--- src/rtl/led_pattern_shifter_if.sv ---
// LED pattern shifter signal bundle: step strobe and switches in, LEDs and wrap pulse out.
// The master side drives tick/sw (divider and board switches); the slave side is the shifter.
interface led_pattern_shifter_if #(
    parameter int unsigned LED_W = 8
);
    logic             tick;
    logic [3:0]       sw;
    logic [LED_W-1:0] led;
    logic             wrap;

    modport master (
        output tick,
        output sw,
        input  led,
        input  wrap
    );

    modport slave (
        input  tick,
        input  sw,
        output led,
        output wrap
    );
endinterface

--- src/rtl/led_pattern_shifter.sv ---
// Tick-driven LED pattern engine.
// Advances an LED pattern once per clk_in cycle in which tick is high. sw[3:2] selects
// hold / rotate-left / rotate-right / ping-pong, sw[1] inverts the displayed LEDs and
// sw[0] is ignored. A change of mode reloads INIT_PAT and wins over a coincident tick.
// Optional build macro LED_PATTERN_SW_SYNC_EN: when defined, sw[3:1] pass through a
// two-flop synchronizer before use; when undefined they are used directly.
module led_pattern_shifter #(
    parameter int unsigned     LED_W    = 8,
    parameter logic [LED_W-1:0] INIT_PAT = {{(LED_W-1){1'b0}}, 1'b1}
) (
    input logic                    clk_in,
    input logic                    rst_n,
    led_pattern_shifter_if.slave   ctl
);

    localparam logic [1:0] ModeHold = 2'b00;
    localparam logic [1:0] ModeRotL = 2'b01;
    localparam logic [1:0] ModeRotR = 2'b10;
    localparam logic [1:0] ModePing = 2'b11;

    // Ping-pong travel direction; also preset on every mode change.
    typedef enum logic {
        DirL,
        DirR
    } dir_e;

    logic [LED_W-1:0] pat_q, pat_d;
    dir_e             dir_q, dir_d;
    logic [1:0]       mode_q, mode_d;
    logic             inv_q;
    logic             wrap_q, wrap_d;

    logic [1:0]       mode_cur;
    logic             inv_cur;
    logic             mode_chg;

    // sw[0] is reserved; tie it off so it is visibly unused.
    logic unused_sw0;
    assign unused_sw0 = ctl.sw[0];

`ifdef LED_PATTERN_SW_SYNC_EN
    logic [2:0] sw_meta_q;
    logic [2:0] sw_sync_q;

    // Two-flop synchronizer for the mode and invert switches.
    always_ff @(posedge clk_in) begin
        if (!rst_n) begin
            sw_meta_q <= 3'b000;
            sw_sync_q <= 3'b000;
        end else begin
            sw_meta_q <= ctl.sw[3:1];
            sw_sync_q <= sw_meta_q;
        end
    end

    assign mode_cur = sw_sync_q[2:1];
    assign inv_cur  = sw_sync_q[0];
`else
    assign mode_cur = ctl.sw[3:2];
    assign inv_cur  = ctl.sw[1];
`endif

    assign mode_chg = (mode_cur != mode_q);

    // Next-state: mode reload has priority over stepping; wrap defaults low.
    always_comb begin
        pat_d  = pat_q;
        dir_d  = dir_q;
        mode_d = mode_q;
        wrap_d = 1'b0;

        if (mode_chg) begin
            mode_d = mode_cur;
            pat_d  = INIT_PAT;
            dir_d  = (mode_cur == ModeRotR) ? DirR : DirL;
        end else if (ctl.tick) begin
            unique case (mode_q)
                ModeHold: begin
                    pat_d = pat_q;
                end
                ModeRotL: begin
                    pat_d  = {pat_q[LED_W-2:0], pat_q[LED_W-1]};
                    wrap_d = pat_q[LED_W-1];
                end
                ModeRotR: begin
                    pat_d  = {pat_q[0], pat_q[LED_W-1:1]};
                    wrap_d = pat_q[0];
                end
                ModePing: begin
                    unique case (dir_q)
                        DirL: begin
                            // Bounce off the MSB end: reverse and step back in one tick.
                            if (pat_q[LED_W-1]) begin
                                dir_d  = DirR;
                                pat_d  = pat_q >> 1;
                                wrap_d = 1'b1;
                            end else begin
                                pat_d = pat_q << 1;
                            end
                        end
                        DirR: begin
                            if (pat_q[0]) begin
                                dir_d  = DirL;
                                pat_d  = pat_q << 1;
                                wrap_d = 1'b1;
                            end else begin
                                pat_d = pat_q >> 1;
                            end
                        end
                        default: begin
                            dir_d = DirL;
                        end
                    endcase
                end
                default: begin
                    pat_d = pat_q;
                end
            endcase
        end
    end

    // State registers with synchronous active-low reset.
    always_ff @(posedge clk_in) begin
        if (!rst_n) begin
            pat_q  <= INIT_PAT;
            dir_q  <= DirL;
            mode_q <= ModeHold;
            inv_q  <= 1'b0;
            wrap_q <= 1'b0;
        end else begin
            pat_q  <= pat_d;
            dir_q  <= dir_d;
            mode_q <= mode_d;
            inv_q  <= inv_cur;
            wrap_q <= wrap_d;
        end
    end

    // Inversion only affects what is displayed, never the pattern state.
    assign ctl.led  = pat_q ^ {LED_W{inv_q}};
    assign ctl.wrap = wrap_q;

endmodule

--- src/flat_wrapper.sv ---
// flat-port wrapper written by rule: the top's interface ports become plain ports
module led_pattern_shifter_flat 
#(
    parameter int unsigned     LED_W    = 8,
    parameter logic [LED_W-1:0] INIT_PAT = {{(LED_W-1){1'b0}}, 1'b1}
)
  (clk_in, rst_n, ctl_tick, ctl_sw, ctl_led, ctl_wrap);
  led_pattern_shifter_if #(.LED_W(LED_W)) ctl_i ();
  input logic clk_in;
  input logic rst_n;
  input wire logic [$bits(ctl_i.tick)-1:0] ctl_tick;
  input wire logic [$bits(ctl_i.sw)-1:0] ctl_sw;
  output wire logic [$bits(ctl_i.led)-1:0] ctl_led;
  output wire logic [$bits(ctl_i.wrap)-1:0] ctl_wrap;
  assign ctl_i.tick = ctl_tick;
  assign ctl_i.sw = ctl_sw;
  assign ctl_led = ctl_i.led;
  assign ctl_wrap = ctl_i.wrap;
  led_pattern_shifter #(.LED_W(LED_W), .INIT_PAT(INIT_PAT)) u_core (.clk_in(clk_in), .rst_n(rst_n), .ctl(ctl_i));
endmodule
--- config.mk ---
export PLATFORM = asap7
export DESIGN_NAME = led_pattern_shifter_flat
export DESIGN_NICKNAME = d
export VERILOG_FILES = /design/src/rtl/led_pattern_shifter_if.sv /design/src/rtl/led_pattern_shifter.sv /design/src/flat_wrapper.sv
export SDC_FILE = /design/constraint.sdc
export NUM_CORES = 1
export LEC_CHECK = 0
export BUFFER_PORTS_ARGS = -buffer_cell BUFx2_ASAP7_75t_R
export CAP_MARGIN = 20
export CORE_MARGIN = 1
export CORE_UTILIZATION = 40
export CORNER = BC
export CTS_CLUSTER_DIAMETER = 25
export DETAILED_ROUTE_END_ITERATION = 16
export PLACE_DENSITY = 0.69
export SLEW_MARGIN = 5
export SYNTH_ARGS = -nofsm -noshare
export SYNTH_HDL_FRONTEND = slang
export SYNTH_SLANG_ARGS = --single-unit
--- constraint.sdc ---
# times in ps, capacitances in fF
create_clock -name clk_in -period 294 [get_ports clk_in]
set_clock_uncertainty 15 [all_clocks]
set_input_delay 44.1 -clock clk_in [delete_from_list [all_inputs] [get_ports clk_in]]
set_output_delay 44.1 -clock clk_in [all_outputs]
set_load 5 [all_outputs]
-- Yosys cells after proc, flatten, opt, wreduce, memory -nomap -nowiden
Index checks and enable logic that the tools add are counted.
- multiplexer cells: 14
- bitwise gates (word level): 5
- equality and inequality tests: 5
- reductions and logical operators: 7
- operators by type and width (kind ; number):
    8-bit one-hot mux with 3 select lines ; 1
    8-bit 2-to-1 mux ; 2
    8-bit one-hot mux with 2 select lines ; 1
    8-bit bitwise XOR ; 1
    1-bit 2-to-1 mux ; 7
    2-bit == test (second input constant) ; 3
    1-bit inverter ; 4
    1-bit one-hot mux with 2 select lines ; 2
    2-bit AND reduction ; 2
    2-bit nonzero test ; 2
    1-bit one-hot mux with 3 select lines ; 1
    3-bit OR reduction ; 1
    2-bit by 1-bit == test with 1-bit output (second input constant) ; 1
    2-bit logical NOT ; 1
    2-bit != test ; 1
    2-bit OR reduction ; 1
- register bits: 13
- output and inout port bits: 9

-- Longest topological paths before layout
- word-level depth: 5
- mapped depth: 5
- mapped depth without buffers: 4

-- Worst setup path before layout
Ideal clock, no wire load.
- kind: register to register
- from: register u_core.mode_q[1]
- to: register u_core.pat_q[5]
- required time: 263.9 ps
- setup time: 15.1 ps
- data arrival time: 137.0 ps
- path slack: 126.9 ps
- stages on the path, launching flop included: 6
- clock period less this slack: 167.1 ps
- cell sequence: DFFHQNx1 INVx2 BUFx3 AND4x1 AO21x1 OA31x2
- longest elaborated chain between the ends: 3
- elaborated cells on any way between the ends: 9
- ends and longest elaborated chain (what ; RTL line ; source):
    from (decl) ; led_pattern_shifter.sv:29 ; logic [1:0] mode_q, mode_d;
    from (signal assigned) ; led_pattern_shifter.sv:127 ; mode_q <= ModeHold;
    from (signal assigned) ; led_pattern_shifter.sv:133 ; mode_q <= mode_d;
    branches (longest 3 deep; another with 8-bit one-hot mux with 3 select lines) ; n/a ;
    to (signal assigned) ; led_pattern_shifter.sv:131 ; pat_q <= pat_d;
    to (decl) ; led_pattern_shifter.sv:27 ; logic [LED_W-1:0] pat_q, pat_d;
Several ways; the timed one is not identified.
A chain may end at the register's enable or synchronous reset.

-- Worst setup path in the final report
- from: register u_core.pat_q[7]
- to: output port ctl_led[7]
- longest elaborated chain between the ends: 1
- ends and longest elaborated chain (what ; RTL line ; source):
    8-bit bitwise XOR ; led_pattern_shifter.sv:140 ; assign ctl.led = pat_q ^ {LED_W{inv_q}};
    to (decl) ; flat_wrapper.sv:13 ; output wire logic [$bits(ctl_i.led)-1:0] ctl_led;
Every way passes these cells.

==> results.md <==
* Worst path bufs/invs at 1
* Global-route wire length before repair at 441 microns
* Power Density at 9800 nW/um^2
* Slew @ Worst Pin at 87.0 ps
* Share of cells above drive strength 1 at between 40% and 50%
* Die H at 8.24 microns
* Buffers added on ports at 14
* Mapped cell area at between 15 and 20 sq um
* Final ANT Viol Nets at 0
* Status: finished, final reports clean
* CTS buffer count at 3
* Seq pwr share at between 40% and 50%
* Number of I/O pins at 16
* Logic pwr share at between 30% and 40%
* Row count at 22
* Synth Flop Type: DFFHQNx1
* Core box area at 36.9 sq um
* NetSw at about 56 uW
* Internal Power at 113 uW
* Hold bufs inserted after CTS at 0
* Syn Nets at about 130
* CP Cell Sequence: XOR2x2 > BUFx2
* Flops & latches, synth at 13
* Remaining Overflow, GRT at 0
* Critical Path AT at 150 ps
* Setup CP Type: reg -> out
* Netlist cell types at 32
* Global Route Usage Sum at 5.14%
* Min cycle time layout at 209 ps
* Most common cell after layout, fill and taps aside: BUFx2
* Post-DR vias/cell at roughly 6
* Post-DP HPWL at 193 microns
* Setup TNS at 0 ps
* Final Cycle Share at 71.2%
* Leakage at a little over 10 nW
* Maximum clock rate at 4.78 GHz
* Yosys warnings at 1
* Final Instance Count excl. Fillers at 170
* Cts repair resizes at 0
* Type of origin of the critical path: flop
* Layout Nets at 134
* Post-synthesis sequential area ratio at 24.3%
* Crit path from: u_core.pat_q[7]
* RSZ-0062 raised after global routing: no
* Routed WL at 261 microns
* Max-cap violation count at 0
* Slowest stage cell, crit path: DFFHQNx1
* Clock power share at between 20% and 30%
* TritonRoute pass-1 iters at 3
* Peak VDD IR at 2.25 mV
* Area Growth Syn to Fin at 10.3%
* Placed Cells at 166
* # H-tree levels at 1
* Most frequent cells in the layout: 18 x BUFx2, 13 x DFFHQNx1, 12 x AO21x1, 11 x XOR2x2, 11 x NAND2x1
* WL per Instance at 1.54 microns
* Switching share of total power at 33.0%
* Clock Tree Buf Depth at 2
* Worst hold start: ctl_sw[1]
* Max stage delay on crit path at 64 ps
* Critical-path maximum fanout at 8
* GPL Wtd Cong at 0.464
* Die area at 67.9 sq um
* Largest net degree at the start of global routing at 15
* Final hold viol count at 0
* Final setup viols at 0
* Via count at slightly above 1000
* Clock sink total at 13
* Pre-CTS WS at 86.4 ps
* Diodes inserted at 0
* CTS clk-pin slew, worst paths at approximately 18 ps
* Post-Synthesis Cells at 118
* Fin. max-slew vios at 0
* Worst skew pair latency at 31 ps
* Crit. End Element: output pin
* Critical path required time at 235 ps
* Fraction of registers with async set/reset at 0%
* Relative slew margins at 72.8%
* CTS tree: built
* Initial DRC count at 53
* Avg Inst Size Synth at 0.132 sq um
* Top cell family by delay on the critical path: flip-flops
* Worst Setup Slack, final at 84.6 ps
* Number of global-route vias before repair at slightly below 1000
* Post-CTS Setup Repair Bufs at 0
* Die W at 8.24 microns
* Post-route DRC at 0
* Hold Path Class: in -> reg
* Crit Reg-Reg Startpoint: u_core.mode_q[1]
* Starting Density at 42.2%
* Root Buffer: BUFx2
[power groups by stage]
stage | clock, mW | combinational (mW) | sequential, mW
detailed placement | 0 | 0.0513 | 0.0784
global route | 0.0445 | 0.0532 | 0.0762
global placement | 0 | 0.0510 | 0.0784
finish | 0.0413 | 0.0511 | 0.0759
floorplan | 0 | 0.0503 | 0.0734
CTS | 0.0422 | 0.0514 | 0.0759
[cell type report]
type	count	area [sq um]
Clock buffer	4	0.292
Fill cell	202	19.7
Inverter	12	0.554
Multi-Input combinational cell	83	10.2
Sequential cell	13	3.79
Tap cell	44	1.28
Timing Repair Buffer	14	1.02
[per-layer routing]
metal,vias up,wire [microns],GRT usage (%)
M7,-,0,0
M5,0,3,0.838
M3,45,127,10.4
M4,8,23,2.40
M2,541,106,11.3
M1,426,-,-
M6,0,0,0
[state kept, by name, summed over array words and instances, names as in the netlist]
name / count
u_core.dir_q: 1
u_core.mode_q: 2
u_core.pat_q: 8
u_core.ctl.wrap: 1
u_core.inv_q: 1
[kinds of logic (layout without fill, tap and decap cells)]
logic type                 after synthesis  after routing  share of synthesized area [%]
and+or+nand+nor                         35             35                           23.0
xor gates and xnor gates                11             11                           11.3
AOI/OAI and AO/OA                       36             36                           30.5
buffers and inverters                   22             30                           9.93
DFF                                     13             13                           24.3
adders and majority gates                1              1                          0.843
[synth_stat cells (3+ instances only)]
| library cell | count | area [sq um] |
|---|---|---|
| AND2x2 | 8 | 0.700 |
| AND3x1 | 5 | 0.437 |
| AO21x1 | 12 | 1.05 |
| AOI211x1 | 3 | 0.525 |
| BUFx2 | 4 | 0.292 |
| BUFx3 | 3 | 0.262 |
| BUFx6f | 3 | 0.437 |
| DFFHQNx1 | 13 | 3.79 |
| INVx1 | 10 | 0.437 |
| NAND2x1 | 11 | 0.962 |
| NOR2x1 | 3 | 0.262 |
| OA211x2 | 7 | 0.816 |
| XOR2x2 | 11 | 1.76 |
[stage by stage]
| stage | power, mW | area, sq um | hold slack, ps | utilization [%] |
|---|---|---|---|---|
| floorplan | 0.124 | 15.6 | 29.8 | - |
| global placement | 0.129 | 16.9 | 33.2 | 45.8 |
| detailed placement | 0.130 | 16.9 | 33.2 | 45.8 |
| CTS | 0.169 | 17.2 | 7.27 | 46.6 |
| global route | 0.174 | 17.2 | 6.56 | 46.6 |
| finish | 0.168 | 17.2 | 7.74 | 46.6 |
[path summary, 6_finish.rpt]
kind                      to  slack [ps]  cells after the start
max               ctl_led[7]          85                      2
min             u_core.inv_q           8                      2
max reg2reg  u_core.pat_q[5]          88                      4
min reg2reg  u_core.pat_q[6]          33                      1
[worst reg2reg max path: cells and delay by family, from the launching register on]
kind | cells | stage delay [ps]
buffers and inverters | 1 | 44
and+or+nand+nor | 1 | 35
AOI/OAI and AO/OA | 2 | 34
DFF | 1 | 72
(Power assumes the default switching activity.)
